**config.mk**
```make
export PLATFORM = asap7
export DESIGN_NAME = uart_tx_fifo
export DESIGN_NICKNAME = d
export VERILOG_FILES = /design/src/rtl/uart_tx_fifo.sv
export SDC_FILE = /design/constraint.sdc
export NUM_CORES = 1
export LEC_CHECK = 0
export ABC_AREA = 1
export BUFFER_PORTS_ARGS = -buffer_cell BUFx2_ASAP7_75t_R
export CELL_PAD_IN_SITES_DETAIL_PLACEMENT = 1
export CELL_PAD_IN_SITES_GLOBAL_PLACEMENT = 1
export CORE_ASPECT_RATIO = 1.4
export CORE_MARGIN = 2
export CORE_UTILIZATION = 35
export CORNER = BC
export DETAILED_ROUTE_END_ITERATION = 10
export PLACE_DENSITY = 0.65
export SLEW_MARGIN = 20
export SYNTH_ARGS = -nofsm -noshare
export SYNTH_HDL_FRONTEND = slang
export SYNTH_SLANG_ARGS = --single-unit
```
**constraint.sdc**
```tcl
# times in ps, capacitances in fF
create_clock -name clk -period 340 [get_ports clk]
set_input_delay 68 -clock clk [delete_from_list [all_inputs] [get_ports clk]]
set_output_delay 68 -clock clk [all_outputs]
set_load 10 [all_outputs]
```
**src/rtl/uart_tx_fifo.sv**
```systemverilog
// UART transmitter fed by a first-word-fall-through FIFO; queued characters leave back-to-back.
// Optional parity bit and parity_odd input are enabled by defining UART_TX_PARITY_EN.
module uart_tx_fifo #(
  parameter int DATA_WIDTH = 8,
  parameter int FIFO_DEPTH = 4,
  parameter int CLK_FREQ   = 50_000_000,
  parameter int BAUD_RATE  = 115_200,
  parameter int STOP_BITS  = 1
) (
  input  logic                        clk,
  input  logic                        reset_n,
  input  logic                        ena,
  input  logic [DATA_WIDTH-1:0]       tx_data,
  input  logic                        tx_valid,
  output logic                        tx_ready,
`ifdef UART_TX_PARITY_EN
  input  logic                        parity_odd,
`endif
  output logic                        tx_signal,
  output logic                        tx_busy,
  output logic [$clog2(FIFO_DEPTH):0] fifo_level
);

  localparam int PULSE_WIDTH = CLK_FREQ / BAUD_RATE;
  localparam int CNT_W       = $clog2(STOP_BITS * PULSE_WIDTH) + 1;
  localparam int BIT_W       = $clog2(DATA_WIDTH) + 1;
  localparam int PTR_W       = $clog2(FIFO_DEPTH);
  localparam int LVL_W       = PTR_W + 1;

  localparam logic [CNT_W-1:0] BIT_RELOAD  = CNT_W'(PULSE_WIDTH - 1);
  localparam logic [CNT_W-1:0] STOP_RELOAD = CNT_W'(STOP_BITS * PULSE_WIDTH - 1);
  localparam logic [BIT_W-1:0] LAST_BIT    = BIT_W'(DATA_WIDTH - 1);
  localparam logic [LVL_W-1:0] FULL_LEVEL  = LVL_W'(FIFO_DEPTH);

  typedef enum logic [2:0] {
    IDLE   = 3'd0,
    START  = 3'd1,
    DATA   = 3'd2,
    PARITY = 3'd3,
    STOP   = 3'd4
  } state_t;

  logic [DATA_WIDTH-1:0] mem [FIFO_DEPTH];
  logic [PTR_W-1:0]      wr_ptr;
  logic [PTR_W-1:0]      rd_ptr;
  logic [LVL_W-1:0]      level;
  logic                  fifo_empty;
  logic                  fifo_full;
  logic                  push;
  logic                  pop;
  logic [DATA_WIDTH-1:0] head;

  state_t                state;
  state_t                state_next;
  logic [DATA_WIDTH-1:0] shift;
  logic [DATA_WIDTH-1:0] shift_next;
  logic [CNT_W-1:0]      clk_cnt;
  logic [CNT_W-1:0]      clk_cnt_next;
  logic [BIT_W-1:0]      bit_cnt;
  logic [BIT_W-1:0]      bit_cnt_next;
  logic                  line_next;
  logic                  start_frame;
`ifdef UART_TX_PARITY_EN
  logic                  parity_bit;
  logic                  parity_next;
`endif

  // No bypass path: a full FIFO refuses data even on an edge that also pops.
  assign fifo_empty = (level == '0);
  assign fifo_full  = (level == FULL_LEVEL);
  assign tx_ready   = ena & ~fifo_full;
  assign push       = tx_valid & tx_ready;
  assign head       = mem[rd_ptr];
  assign fifo_level = level;

  always_ff @(posedge clk) begin
    if (ena && push) begin
      mem[wr_ptr] <= tx_data;
    end
  end

  always_ff @(posedge clk) begin
    if (!reset_n) begin
      wr_ptr <= '0;
      rd_ptr <= '0;
      level  <= '0;
    end else if (ena) begin
      if (push) wr_ptr <= wr_ptr + PTR_W'(1);
      if (pop)  rd_ptr <= rd_ptr + PTR_W'(1);
      case ({push, pop})
        2'b10:   level <= level + LVL_W'(1);
        2'b01:   level <= level - LVL_W'(1);
        default: level <= level;
      endcase
    end
  end

  always_comb begin
    state_next   = state;
    shift_next   = shift;
    clk_cnt_next = clk_cnt;
    bit_cnt_next = bit_cnt;
    line_next    = tx_signal;
    start_frame  = 1'b0;
    pop          = 1'b0;
`ifdef UART_TX_PARITY_EN
    parity_next  = parity_bit;
`endif

    case (state)
      IDLE: begin
        line_next = 1'b1;
        if (!fifo_empty) start_frame = 1'b1;
      end
      START: begin
        if (clk_cnt == '0) begin
          line_next    = shift[0];
          shift_next   = shift >> 1;
          clk_cnt_next = BIT_RELOAD;
          bit_cnt_next = '0;
          state_next   = DATA;
        end else begin
          clk_cnt_next = clk_cnt - CNT_W'(1);
        end
      end
      DATA: begin
        if (clk_cnt == '0) begin
          if (bit_cnt == LAST_BIT) begin
`ifdef UART_TX_PARITY_EN
            line_next    = parity_bit;
            clk_cnt_next = BIT_RELOAD;
            state_next   = PARITY;
`else
            line_next    = 1'b1;
            clk_cnt_next = STOP_RELOAD;
            state_next   = STOP;
`endif
          end else begin
            line_next    = shift[0];
            shift_next   = shift >> 1;
            clk_cnt_next = BIT_RELOAD;
            bit_cnt_next = bit_cnt + BIT_W'(1);
          end
        end else begin
          clk_cnt_next = clk_cnt - CNT_W'(1);
        end
      end
`ifdef UART_TX_PARITY_EN
      PARITY: begin
        if (clk_cnt == '0) begin
          line_next    = 1'b1;
          clk_cnt_next = STOP_RELOAD;
          state_next   = STOP;
        end else begin
          clk_cnt_next = clk_cnt - CNT_W'(1);
        end
      end
`endif
      STOP: begin
        if (clk_cnt == '0) begin
          if (!fifo_empty) begin
            start_frame = 1'b1;
          end else begin
            line_next  = 1'b1;
            state_next = IDLE;
          end
        end else begin
          clk_cnt_next = clk_cnt - CNT_W'(1);
        end
      end
      default: begin
        line_next  = 1'b1;
        state_next = IDLE;
      end
    endcase

    // Shared by IDLE and STOP so the next start bit follows the last stop bit with no gap.
    if (start_frame) begin
      pop          = 1'b1;
      shift_next   = head;
      line_next    = 1'b0;
      clk_cnt_next = BIT_RELOAD;
      bit_cnt_next = '0;
      state_next   = START;
`ifdef UART_TX_PARITY_EN
      parity_next  = (^head) ^ parity_odd;
`endif
    end
  end

  always_ff @(posedge clk) begin
    if (!reset_n) begin
      state      <= IDLE;
      shift      <= '0;
      clk_cnt    <= '0;
      bit_cnt    <= '0;
      tx_signal  <= 1'b1;
      tx_busy    <= 1'b0;
`ifdef UART_TX_PARITY_EN
      parity_bit <= 1'b0;
`endif
    end else if (ena) begin
      state      <= state_next;
      shift      <= shift_next;
      clk_cnt    <= clk_cnt_next;
      bit_cnt    <= bit_cnt_next;
      tx_signal  <= line_next;
      tx_busy    <= (state_next != IDLE);
`ifdef UART_TX_PARITY_EN
      parity_bit <= parity_next;
`endif
    end
  end

endmodule

```
* After elaboration in Yosys (flattened, before gate mapping)
Memory sizes are Yosys's and may differ from the RTL's. A register that Yosys moved wholly into a read port is not among the register bits.
Index checks and enable logic that the tools add are counted.
** Word-level totals
- Memories :: 1
- Logic and storage cells :: 84
- Input port bits :: 12
- Register bits :: 34
- RAM bits :: 32
** Cells by class
- Mux-type cells :: 37
- Add/sub/neg operators :: 6
- Bitwise logic cells :: 3
- Reductions and logical operators :: 15
- Eq/ne operators :: 13
** Memories
- mem :: words 4, bits a word 8, read ports 1, clocked after Yosys merged registers in 1, write ports 1, line 43 : logic [DATA_WIDTH-1:0] mem [FIFO_DEPTH];
** Operator list (count)
- 8-bit 2-to-1 mux :: 4
- 10-bit 2-to-1 mux :: 3
- 10-bit one-hot mux with 2 select lines :: 1
- 3-bit 2-to-1 mux :: 6
- 3-bit != test (second input constant) :: 6
- 4-bit 2-to-1 mux :: 4
- 8-bit one-hot mux with 2 select lines :: 1
- 3-bit one-hot mux with 4 select lines :: 1
- 1-bit 2-to-1 mux :: 11
- 10-bit logical NOT :: 1
- 5-bit AND reduction :: 2
- 10-bit by 1-bit subtractor with 10-bit output (second input constant) :: 1
- 3-bit nonzero test :: 3
- 4-bit one-hot mux with 2 select lines :: 1
- 3-bit equality test (second input constant) :: 2
- 3-bit logical NOT :: 2
- 3-bit one-hot mux with 2 select lines :: 1
- 2-bit AND reduction :: 3
- 2-bit by 1-bit adder with 2-bit output (second input constant) :: 2
- 4-bit by 1-bit adder with 4-bit output (second input constant) :: 1
- 4-bit by 3-bit equality test with 1-bit output (second input constant) :: 1
- 2-bit 2-to-1 mux :: 2
- 3-bit by 1-bit adder with 3-bit output (second input constant) :: 1
- 3-bit by 1-bit equality test with 1-bit output (second input constant) :: 1
- other kinds (12) :: 13

* Logic depth before layout (Yosys ltp)
Gate-level depths: netlist (run 1).
- Depth in word-level cells :: 8
- Gate-level depth with buffers :: 11
- Depth with buffers taken out :: 10

* Least setup slack after synthesis (run 1)
No wires, ideal clock.
- Path kind :: input-to-reg
- From :: in ena
- To :: reg wr_ptr[1]
- Setup time :: 15.1 ps
- Slack :: 85.8 ps
- Arrival time :: 239.1 ps
- Cell stages on the path :: 10
- Path through :: BUFx6f > INVx4 > AO21x1 > INVx2 > NAND2x2 > NOR2x1 > AND2x4 > BUFx2 > NOR2x1 > OA21x2
** Between the ends
- Longest elaborated chain between the ends :: 3
** RTL lines
- start: declaration :: line 12 : input logic ena,
- 1-bit bitwise AND :: line 71 : assign tx_ready = ena & ~fifo_full;
- net tx_ready :: line 15 : output logic tx_ready,
- 1-bit bitwise AND :: line 72 : assign push = tx_valid & tx_ready;
- 2-bit AND reduction (no line)
- end signal: assignment :: line 88 : if (push) wr_ptr <= wr_ptr + PTR_W'(1);
- end: declaration :: line 44 : logic [PTR_W-1:0] wr_ptr;
The timed path passes the listed nets, and every way through them passes these cells.
A chain may end at the register's enable or synchronous reset.

* Worst setup path after layout (run 1)
- From :: reg clk_cnt[1]
- To :: reg bit_cnt[1]
** Between the ends
- Longest elaborated chain between the ends :: 5
- Elaborated cells on any way between the ends :: 9
- Those cells by class :: 3 x eq/ne; 3 x mux; 3 x reduce/logical
** RTL lines
- start: declaration :: line 57 : logic [CNT_W-1:0] clk_cnt;
- start signal: assignment :: line 205 : clk_cnt <= clk_cnt_next;
- 10-bit logical NOT (*) :: line 116, 127, 160
- 1-bit 2-to-1 mux :: line 160 : if (clk_cnt == '0) begin
- 1-bit one-hot mux with 2 select lines :: line 110 : case (state)
- 3-bit != test (no line) / 3-bit nonzero test (equally long branches)
- 5-bit AND reduction (no line)
- end signal: assignment :: line 206 : bit_cnt <= bit_cnt_next;
- end: declaration :: line 59 : logic [BIT_W-1:0] bit_cnt;
Every way passes the cells marked *; elsewhere a longest branch is shown, timed or not.

==> summary.md, run 1 <==
The flow ran to the end, and the final reports show no timing, DRC or antenna violations. The count of nets left with antenna violations once routing finished came out at 0. The clock network latency to the later pin of the worst-skew pair was 47 ps; the final design utilization was 39.06%.

The net count after synthesis is 430, and the power density over cell area is 17,490 nW/um^2. Once the floorplan was initialized, standard cells occupied 35.66% of the core. The H-tree was split into 3 levels. Number of buffers inserted by post-CTS setup repair: 0.

The slew of the pin with the lowest slew margin is 152.4 ps, and the multi-input gate area in the final layout is 28.81 sq um. In this run, the number of DRC markers left after iteration 0 of detailed routing was 72. The relative contribution of combinational cells to total power was 32.6%; the internal power component was 0.0006625 W. Clock-pin slew was measured on the worst setup and hold paths at 18 ps.

The y dimension of the die is 18.47 um, and the mean instance size in the synthesized netlist is 0.1253 sq um. Relative to the synthesized area, the layout overhead comes to 9.523%. The overall routed net length is 989 um. Entering global routing, the biggest net connects 18 pins.

The worst path uses 78.17% of the clock period. For the post-synthesis cell count, the log shows 418. For the number of filler cells placed in the layout, the log shows 913. The tools report the share of the yosys chip area belonging to registers as 37.87%.

At the end of routability-driven placement, the weighted congestion stood at 0.5165. The total negative slack was 0 ps. On the worst path, the slowest cell contributes a delay of 68 ps. Traced cell by cell, the critical path runs through NAND2x2 > NOR2x2 > NAND3x2 > AOI21x1 > NOR2x2 > AOI211x1 > NAND2x1 > AOI21x1. Hold repair after CTS inserted 0 buffers. Setup slack closes at 74.23 ps.

VDD sags by at most 4.431 mV. The first detailed-routing pass ran for 2 iterations. In this run the power spent charging and discharging nets is 0.0003403 W.

The standard-cell row count is 53, and the number of warnings printed during yosys synthesis is 1. In this run the cell area of the synthesized design comes to 52.36 sq um. Once placement completed, the tool counted placed cells totaling 525.

By area the synthesized netlist is led by DFFHQNx1_ASAP7_75t_R, AO21x1_ASAP7_75t_R, NOR2x1_ASAP7_75t_R. The dominant cell type by area after synthesis is DFFHQNx1_ASAP7_75t_R. The combined flip-flop and latch cell area was 19.83 sq um. The hold violation total from the final report is 0. In this run the worst hold path is classified as reg -> reg.

On the critical path, the stage with the largest delay is an instance of AOI211x1_ASAP7_75t_R. For the finished layout, the period the worst path requires is 265.8 ps. Max-cap violations in this run came to 0. The total overflow left after global routing is 0. The first global-routing pass estimated 1.621 mm of wire.

After synthesis the netlist holds a flip-flop and latch count of 68. The number of I/O port buffers was 17. The worst setup slack after placement is 69.50 ps.

TritonCTS built the clock tree. For this run, the total global-route usage over all layers was measured as 4.679%. The worst setup path is launched from a register.

For this design, the sink count on the clock tree is 68. The logs give 146.8 sq um for the area of the core and 55.39 sq um for the post-detailed-placement cell area. At the end of the flow, the number of nets in the layout was 442. The count of pins over their slew limit is 0. The share of synthesized area in the top cell type comes to 37.87%.

The tools report the count of unique library cells instantiated by Yosys as 26. The via count of the first global-routing pass was 3,320; the data arrival time of the critical path was 302 ps. The worst-case clock skew came out at 3.411 ps.

Setup repair after global routing left no endpoint under its margin. Summed over all cells, the static leakage comes to 33.15 nW. The top cell types in the final layout, fill and taps aside, are AO21x1_ASAP7_75t_R, DFFHQNx1_ASAP7_75t_R, NOR2x1_ASAP7_75t_R, INVx1_ASAP7_75t_R, NAND2x1_ASAP7_75t_R.

Measured along the x axis, the die boundary spans 14.34 um. Pin placement for this block handled 18 I/O pins. Detailed placement ended at an HPWL of 743.8 um. Data on the critical path is required at its endpoint by 376 ps. TritonCTS created 9 clock buffers. In this run the clock root is driven by a BUFx4_ASAP7_75t_R.

Sequential cells account for 42.6% of the total power. The floorplan step defined a die boundary enclosing 264.8 sq um. The number of vias per cell works out to 6.131.

The logs give 3763 MHz for the top achievable clock speed and 3,317 for the via count. The switching fraction of total power is 33.93%. After routing the design area is 57.34 sq um. STA classifies the critical path endpoint as a register. The library cell used most frequently in the layout, excluding fill and tap cells, is AO21x1_ASAP7_75t_R. Number of diodes added for antenna fixing: 0. The number of gates resized after CTS was 0. Setup violations remaining at the end of the flow were counted as 0.

Along the worst path, the maximum fanout reaches 12. The share of total power dissipated in the clock network is 24.8%. The proportion of layout cells with a drive suffix above 1 works out to 16.55%.

After detailed routing, the average wire length per cell comes to 1.828 um. The clock passes through at most 2 buffers. The normalized max-slew margin came out at 52.38%.

The run gives 541 as the non-filler instance count after layout. By startpoint and endpoint, the worst setup path is classified as reg -> reg. DRC violations left: 0.
-- metal layers --
layer | routed length [um] | track usage [%]
M5 | 22 | 1.287
M7 | 0 | 0
M3 | 545 | 10.48
M2 | 386 | 9.388
M4 | 34 | 1.319
M6 | 0 | 0
-- Yosys cell counts, drive strengths merged --
| library cell | count |
|---|---|
| AND2 | 9 |
| AND3 | 9 |
| AO21 | 84 |
| AOI21 | 22 |
| AOI211 | 4 |
| AOI221 | 2 |
| BUF | 20 |
| DFFHQN | 68 |
| INV | 43 |
| NAND2 | 38 |
| NAND3 | 3 |
| NOR2 | 64 |
| NOR3 | 1 |
| OA21 | 9 |
| OAI21 | 33 |
| OR3 | 3 |
| OR4 | 1 |
| XOR2 | 5 |
-- flip-flops by register name (all words and copies together) (netlist names), named ones only --
| name | flops |
|---|---|
| mem | 32 |
| clk_cnt | 10 |
| shift | 8 |
| bit_cnt | 4 |
| fifo_level | 3 |
| state | 3 |
| rd_ptr | 2 |
| wr_ptr | 2 |
| tx_busy | 1 |
| tx_signal | 1 |
-- cell type report --
class / count / area share (%)
clock inverter: 2 / 0.2543
tap: 106 / 5.390
multi-input combinational: 287 / 50.24
inverter: 43 / 3.407
sequential: 68 / 34.58
timing repair buffer: 21 / 2.975
clock buffer: 14 / 3.153
-- power groups by stage --
stage | Clock, W | Sequential [W] | Combinational [W]
2_1_floorplan | 0 | 0.000431 | 0.000304
6_report | 0.000249 | 0.000427 | 0.000327
4_1_cts | 0.000251 | 0.000429 | 0.000330
5_1_grt | 0.000261 | 0.000431 | 0.000345
3_3_place_gp | 0 | 0.000439 | 0.000325
3_5_place_dp | 0 | 0.000439 | 0.000329
-- worst max-delay path: cells and delay by family (launching register included) --
family	cells	cell delay (ps)
AO/OA/AOI/OAI	3	117
AND/OR/NAND/NOR	5	83
flip-flops	1	47
-- worst paths after layout --
| check | start | endpoint | slack (ps) | cells past startpoint |
|---|---|---|---|---|
| min | bit_cnt[3]$_SDFFE_PN0P_ | bit_cnt[3]$_SDFFE_PN0P_ | 35 | 1 |
| max reg2reg | clk_cnt[1]$_SDFFE_PN0P_ | bit_cnt[1]$_SDFFE_PN0P_ | 74 | 8 |
| min reg2reg | bit_cnt[3]$_SDFFE_PN0P_ | bit_cnt[3]$_SDFFE_PN0P_ | 35 | 1 |
| max | clk_cnt[1]$_SDFFE_PN0P_ | bit_cnt[1]$_SDFFE_PN0P_ | 74 | 8 |
-- per-stage QoR --
| stage | hold WS [ps] | power [W] |
|---|---|---|
| finish | 34.83 | 0.001003 |
| detailed placement | 34.55 | 0.0007685 |
| floorplan | 33.13 | 0.0007345 |
| global placement | 34.27 | 0.0007645 |
| CTS | 34.97 | 0.001010 |
| global route | 33.88 | 0.001036 |
-- kinds of logic after synthesis --
kind of cell,count (synthesis),synth area share [%]
XOR/XNOR,5,1.532
buffers and inverters,63,7.101
AO/OA/AOI/OAI,154,30.16
flip-flops,68,37.87
AND/OR/NAND/NOR,128,23.34
Power figures use the tool's default switching activity.
==> run 2: changes to the inputs <==
PLACE_DENSITY = 0.67   (was 0.65)
clock period = 230 ps   (was 340 ps; I/O delays follow)
==> run 2 against run 1 <==
Compared with the run above: first-iteration DRC count shrank 18%; largest power group unchanged; via count grew 2.4%; highest routed layer unchanged; die area is the same; hold slack lost 20 ps.
==> summary.md, run 2 (synthesis gave the netlist of run 1 again) <==
The clock period could shrink to 215.4 ps. The path type of the worst setup path is reg -> out (was reg -> reg). The overall overflow remaining after global route is 0 (unchanged). The tools report the clock network fraction of total power as 25.8% (was 24.8%). The run gives 47 ps (about the same) as the clock network latency to the later pin of the worst-skew pair.

The tools report the number of detailed-route iterations in the first pass as 3 (was 2). Standard-cell row count: 53 (unchanged). TritonCTS built the clock tree. The largest incremental delay on the critical path was 45 ps (was 68 ps); the number of diodes added for antenna fixing was 0 (unchanged). Post-synthesis to final-layout area growth: 13.31% (was 9.523%). Commonest cells after routing, fill and taps aside: AO21x1_ASAP7_75t_R, DFFHQNx1_ASAP7_75t_R, NOR2x1_ASAP7_75t_R, INVx1_ASAP7_75t_R, NAND2x1_ASAP7_75t_R (unchanged). The number of buffers inserted by post-CTS setup repair is 0 (unchanged), and the proportion of layout cells with a drive suffix above 1 is 20.48% (was 16.55%). The overall routed net length came out at 974 um (was 989 um). Based on the critical path, the design can be clocked at up to 4642 MHz. The cell at the root of the clock tree was BUFx4_ASAP7_75t_R (unchanged). The slew of the pin with the lowest slew margin was 88.95 ps (was 152.4 ps); the peak fanout along the critical path was 4 (was 12).

The CTS sink count is 68 (unchanged), and the maximum number of pins on one net before global-route repair is 18 (unchanged). The data arrival time of the critical path is 169 ps (was 302 ps). The detailed placer's ending HPWL was 735.7 um (was 743.8 um). The layout net count was 462 (was 442); the number of I/O port buffers was 17 (unchanged). The run gives 33.6% (was 32.6%) as the relative contribution of combinational cells to total power. The wire length of the first global-routing pass was 1.636 mm (was 1.621 mm).

The number of vias per cell works out to 6.068 (was 6.131). The library cell contributing the largest single delay on the critical path is DFFHQNx1_ASAP7_75t_R (was AOI211x1_ASAP7_75t_R). The leakage power figure is 35.40 nW (was 33.15 nW), and the register clock-pin slew on the reported worst setup and hold paths is 18 ps (about the same).

Total net switching power: 0.0005159 W (was 0.0003403 W). Most common cell after layout, fill and taps aside: AO21x1_ASAP7_75t_R (unchanged). The worst-case clock buffer depth was 2 (unchanged). The run gives 9 (unchanged) as the CTS buffer count. The number of violations of the max-capacitance limit is 0 (unchanged), and the peak supply drop is 7.931 mV (was 4.431 mV).

The non-filler instance count after layout was 560 (was 541). The number of cells in the design after placement was 545 (was 525). The share of the clock period used by the worst path after layout was 93.66%. The tools report the area of the core as 146.8 sq um (unchanged). The run gives 18 (unchanged) as the number of top-level pins. Cells traversed along the worst timing path: AND2x4 > AO21x1 > INVx3 > BUFx2 (was NAND2x2 > NOR2x2 > NAND3x2 > AOI21x1 > NOR2x2 > AOI211x1 > NAND2x1 > AOI21x1).

The largest register by flop count is mem (unchanged). Type of the tightest min-delay check: in -> reg (was reg -> reg). The tools report the number of levels the H-tree was split into as 3 (unchanged). The run gives 264.8 sq um (unchanged) as the die outline area.

For the final weighted congestion in routability-driven placement, the log shows 0.5225 (was 0.5165). DRC violations left: 0 (unchanged). The flip-flop count of the largest register, all copies and words added is 32 (unchanged). Setup repair after global routing left no endpoint under its margin. The count of pins over their slew limit came out at 0 (unchanged). The total track usage was 4.690% (was 4.679%). Total of cells resized after clock tree synthesis: 0 (unchanged).

Type of element capturing the critical path: a primary output (was a register). Type of origin of the critical path: a register (unchanged). Effective utilization at floorplan: 35.66% (unchanged). The internal power component came out at 0.001019 W (was 0.0006625 W).

The y dimension of the die is 18.47 um (unchanged). The flow ran to the end, and the final reports show no timing, DRC or antenna violations. The switching fraction of total power is 33.60% (was 33.93%), and the register share of total power is 40.7% (was 42.6%). The number of design-rule violations left by the first detailed-router iteration was 59 (was 72); the via count of the first global-routing pass was 3,586 (was 3,320).

The number of buffers added to fix hold violations after cts was 0 (unchanged); the hold violation total from the final report was 0 (unchanged). The power density over cell area was 25,880 nW/um^2 (was 17,490 nW/um^2); the critical path data required time was 184 ps (was 376 ps). Largest registers: mem x32, clk_cnt x10, shift x8 (unchanged). The normalized max-slew margin is 72.20% (was 52.38%), and the post-detailed-route wirelength per cell is 1.739 um (was 1.828 um). Total negative slack: 0 ps (unchanged).

Worst-case clock skew: 2.748 ps (was 3.411 ps). The antenna violation net count after detailed routing came out at 0 (unchanged). The die outline width is 14.34 um (unchanged), and the final-report setup violation count is 0 (unchanged).

Via count: 3,398 (was 3,317).
## run 2: cell types whose count changed in the layout (fill, tap and decap cells not counted), sizes merged
cell,previous run,this run
BUF,35,52
INV,45,47
## run 2: cell type report
class	instances	area [sq um]
fill	933	87.49
multi-input combinational	287	28.81
sequential	68	19.84
timing repair buffer	41	3.455
tap	106	3.091
inverter	43	2.012
clock buffer	11	1.793
clock inverter	4	0.3208
## run 2: worst max-delay path, delay by kind of cell, from the launching register on
kind            cells  cell delay, ps
simple gates        1              22
buf+inv             2              34
compound gates      1              19
flops               1              45
## run 2: power by group through the flow
stage / registers, W / clock network (W) / logic (W)
floorplan: 0.000637 / 0 / 0.000449
global placement: 0.000641 / 0 / 0.000514
detailed placement: 0.000642 / 0 / 0.000518
CTS: 0.000625 / 0.000401 / 0.000520
global route: 0.000628 / 0.000415 / 0.000542
finish: 0.000624 / 0.000396 / 0.000515
## run 2: layer usage
metal | GRT usage, % | wire length [um] | up-vias
M1 | - | - | 1436
M2 | 8.903 | 376 | 1861
M3 | 10.79 | 539 | 77
M4 | 1.480 | 38 | 24
M5 | 1.332 | 19 | 0
M6 | 0 | 0 | 0
M7 | 0 | 0 | -
## run 2: final timing paths
| path | slack [ps] | to | cells after the start | from |
|---|---|---|---|---|
| setup / recovery | 15 | tx_ready | 4 | fifo_level[1]$_SDFFE_PN0P_ |
| hold reg to reg | 36 | bit_cnt[3]$_SDFFE_PN0P_ | 1 | bit_cnt[3]$_SDFFE_PN0P_ |
| hold / removal | 14 | mem[3][7]$_DFFE_PP_ | 2 | tx_data[7] |
| setup reg to reg | 17 | clk_cnt[4]$_SDFFE_PN0P_ | 9 | clk_cnt[6]$_SDFFE_PN0P_ |
## run 2: stage by stage
| stage | total power (W) | area [sq um] | hold WS, ps | setup WS, ps | util, % |
|---|---|---|---|---|---|
| after floorplan | 0.001086 | 52.43 | 33.13 | 1.122 | - |
| after global placement | 0.001155 | 57.21 | 34.55 | 14.49 | 38.97 |
| after detailed placement | 0.001159 | 57.21 | 35.07 | 12.44 | 38.97 |
| after CTS | 0.001546 | 59.33 | 12.38 | 12.21 | 40.41 |
| after global routing | 0.001585 | 59.33 | 11.04 | 4.024 | 40.41 |
| final | 0.001535 | 59.33 | 14.36 | 14.59 | 40.41 |
==> run 3: changes to the inputs <==
BUFFER_PORTS_ARGS = -buffer_cell BUFx4_ASAP7_75t_R   (was -buffer_cell BUFx2_ASAP7_75t_R)
==> run 3 against run 2 <==
Compared with the run above: combinational power is essentially flat; maximum frequency about the same; die area unchanged; hold slack gained 3.0 ps; clock power increased by 12%; via count decreased by 1.2%; sequential share of layout area decreased by 0.27 points.
==> summary.md, run 3 (synthesis gave the netlist of run 1 again) <==
The post-detailed-route wirelength per cell came out at 1.734 um (was 1.739 um). The post-synthesis to final-layout area growth came out at 14.23% (was 13.31%). The number of top-level pins came out at 18 (unchanged).

The tools report the worst setup path startpoint as fifo_level[1]$_SDFFE_PN0P_ (unchanged). The flow ran to the end, and the final reports show no timing, DRC or antenna violations. The run gives 53 (unchanged) as the standard-cell row count. Largest incremental delay on the critical path: 45 ps (about the same). The run gives 9 (unchanged) as the CTS buffer count.

The number of levels the H-tree was split into was 3 (unchanged). The number of detailed-route iterations in the first pass came out at 3 (unchanged). Start of the worst register-to-register path: clk_cnt[6]$_SDFFE_PN0P_ (unchanged).

Largest register by flop count: mem (unchanged). Cells traversed along the worst timing path: AND2x4 > AO21x1 > INVx3 > BUFx4 (was AND2x4 > AO21x1 > INVx3 > BUFx2). For the final-report setup violation count, the log shows 0 (unchanged).

Commonest cells after routing, fill and taps aside: AO21x1_ASAP7_75t_R, DFFHQNx1_ASAP7_75t_R, NOR2x1_ASAP7_75t_R, INVx1_ASAP7_75t_R, NAND2x1_ASAP7_75t_R (unchanged). The register clock-pin slew on the reported worst setup and hold paths is 18 ps (about the same). For the area of the core, the log shows 146.8 sq um (unchanged). The effective utilization at floorplan came out at 35.66% (unchanged).

The layout net count was 458 (was 462). The data arrival time of the critical path came out at 170 ps (was 169 ps). The most common cell after layout, fill and taps aside was AO21x1_ASAP7_75t_R (unchanged).

The shortest clock period the worst path allows after layout was 215.6 ps (was 215.4 ps); the normalized max-slew margin was 72.05% (was 72.20%). The type of element capturing the critical path is a primary output (unchanged). The clock network latency to the later pin of the worst-skew pair was 47 ps (about the same). The slack of the worst reg-to-reg path is 19 ps (was 17 ps). The number of violations of the max-capacitance limit came out at 0 (unchanged).

The count of pins over their slew limit is 0 (unchanged). The type of the tightest min-delay check is in -> reg (unchanged). The logs give 966 um (was 974 um) for the overall routed net length and 557 (was 560) for the non-filler instance count after layout. Hold violation total from the final report: 0 (unchanged). The number of diodes added for antenna fixing is 0 (unchanged), and the wire length of the first global-routing pass is 1.627 mm (was 1.636 mm). The run gives 4.710% (was 4.690%) as the total track usage. Capture point of the worst reg-to-reg path: clk_cnt[4]$_SDFFE_PN0P_ (unchanged). The antenna violation net count after detailed routing was 0 (unchanged); the die outline width was 14.34 um (unchanged).

The overall overflow remaining after global route was 0 (unchanged). The number of vias per cell works out to 6.025 (was 6.068). The share of the clock period used by the worst path after layout is 93.73% (was 93.66%).

The maximum number of pins on one net before global-route repair is 18 (unchanged), and the worst-case clock skew is 2.792 ps (was 2.748 ps). The top achievable clock speed came out at 4639 MHz (was 4642 MHz). The number of design-rule violations left by the first detailed-router iteration is 13 (was 59), and the y dimension of the die is 18.47 um (unchanged). Largest registers: mem x32, clk_cnt x10, shift x8 (unchanged). Detailed placer's ending HPWL: 716.6 um (was 735.7 um). The slew of the pin with the lowest slew margin is 89.44 ps (was 88.95 ps).

Path type of the worst setup path: reg -> out (unchanged). The run gives 0 (unchanged) as the total of cells resized after clock tree synthesis. For the post-layout total power, the log shows 0.001581 W (was 0.001535 W). The run gives 17.39 ps (was 14.36 ps) as the final-layout worst hold slack.

For the via count, the log shows 3,356 (was 3,398). The run gives 0 ps (unchanged) as the total negative slack. For the CTS sink count, the log shows 68 (unchanged).

Cell at the root of the clock tree: BUFx4_ASAP7_75t_R (unchanged). The logs give 35.99 nW (was 35.40 nW) for the leakage power figure and 541 (was 545) for the number of cells in the design after placement. The type of origin of the critical path was a register (unchanged). The capture point of the critical path is tx_ready (unchanged). The critical path data required time came out at 184 ps (about the same).

The length in cells of the worst reg-to-reg path was 9 (unchanged); the peak fanout along the critical path was 4 (unchanged). The peak supply drop is 7.889 mV (was 7.931 mV). Setup repair after global routing left no endpoint under its margin. The run gives 0.5248 (was 0.5225) as the final weighted congestion in routability-driven placement.

The number of I/O port buffers works out to 17 (unchanged). TritonCTS built the clock tree. The die outline area is 264.8 sq um (unchanged).

The flip-flop count of the largest register, all copies and words added was 32 (unchanged). The run gives 3,481 (was 3,586) as the via count of the first global-routing pass. The library cell contributing the largest single delay on the critical path is DFFHQNx1_ASAP7_75t_R (unchanged). Proportion of layout cells with a drive suffix above 1: 19.96% (was 20.48%). The run gives 0 (unchanged) as the DRC violations left.

The power density over cell area is 26,430 nW/um^2 (was 25,880 nW/um^2). The tools report the number of buffers inserted by post-CTS setup repair as 0 (unchanged). The logs give 2 (unchanged) for the worst-case clock buffer depth and 0 (unchanged) for the number of buffers added to fix hold violations after cts.
## run 3: changes by cell type in the layout (fill, tap and decap cells not counted), sizes merged
cell	previous run	this run
BUF	52	51
INV	47	45
## run 3: power breakdown
| group | internal [W] | switching, W | total [W] | leakage (nW) |
|---|---|---|---|---|
| sequential | 0.000570 | 0.0000550 | 0.000625 | 10.6 |
| combinational | 0.000230 | 0.000283 | 0.000513 | 23.3 |
| clock | 0.000265 | 0.000178 | 0.000442 | 2.15 |
| total | 0.00106 | 0.000516 | 0.00158 | 36.0 |
## run 3: metrics by stage
stage	cell area (sq um)	worst slack [ps]	utilization, %
3_5_place_dp	57.36	15.80	39.07
4_1_cts	59.81	12.29	40.73
3_3_place_gp	57.36	17.36	39.07
2_1_floorplan	52.43	1.122	-
5_1_grt	59.81	7.997	40.73
6_report	59.81	14.41	40.73
## run 3: worst min path at each step
| stage | start | to | slack, ps | cells after the start |
|---|---|---|---|---|
| CTS | tx_data[3] | mem[3][3]$_DFFE_PP_ | 15 | 2 |
| floorplan | bit_cnt[3]$_SDFFE_PN0P_ | bit_cnt[3]$_SDFFE_PN0P_ | 33 | 1 |
| global placement | bit_cnt[3]$_SDFFE_PN0P_ | bit_cnt[3]$_SDFFE_PN0P_ | 34 | 1 |
| finish | tx_data[7] | mem[2][7]$_DFFE_PP_ | 17 | 2 |
| global route | tx_data[5] | mem[0][5]$_DFFE_PP_ | 13 | 2 |
| detailed placement | bit_cnt[3]$_SDFFE_PN0P_ | bit_cnt[3]$_SDFFE_PN0P_ | 35 | 1 |
## run 3: area by class of cell
class / count / area (sq um)
sequential: 68 / 19.84
fill: 925 / 87.01
inverter: 43 / 2.012
timing repair buffer: 37 / 3.601
multi-input combinational: 287 / 28.81
clock inverter: 2 / 0.1895
tap: 106 / 3.091
clock buffer: 14 / 2.260
## run 3: worst max-delay path: cells and delay by family (launching register included)
kind	cells	cell delay, ps
AND/OR/NAND/NOR	1	22
buffers and inverters	2	33
AO/OA/AOI/OAI	1	20
flip-flops	1	45
## run 3: routing by layer
metal  wire length [um]  vias to the layer above  GRT usage, %
M4                   38                       22         1.539
M3                  528                       57         10.54
M7                    0                        -             0
M1                    -                     1429             -
M5                   21                        0         1.691
M2                  377                     1848         8.938
M6                    0                        0             0
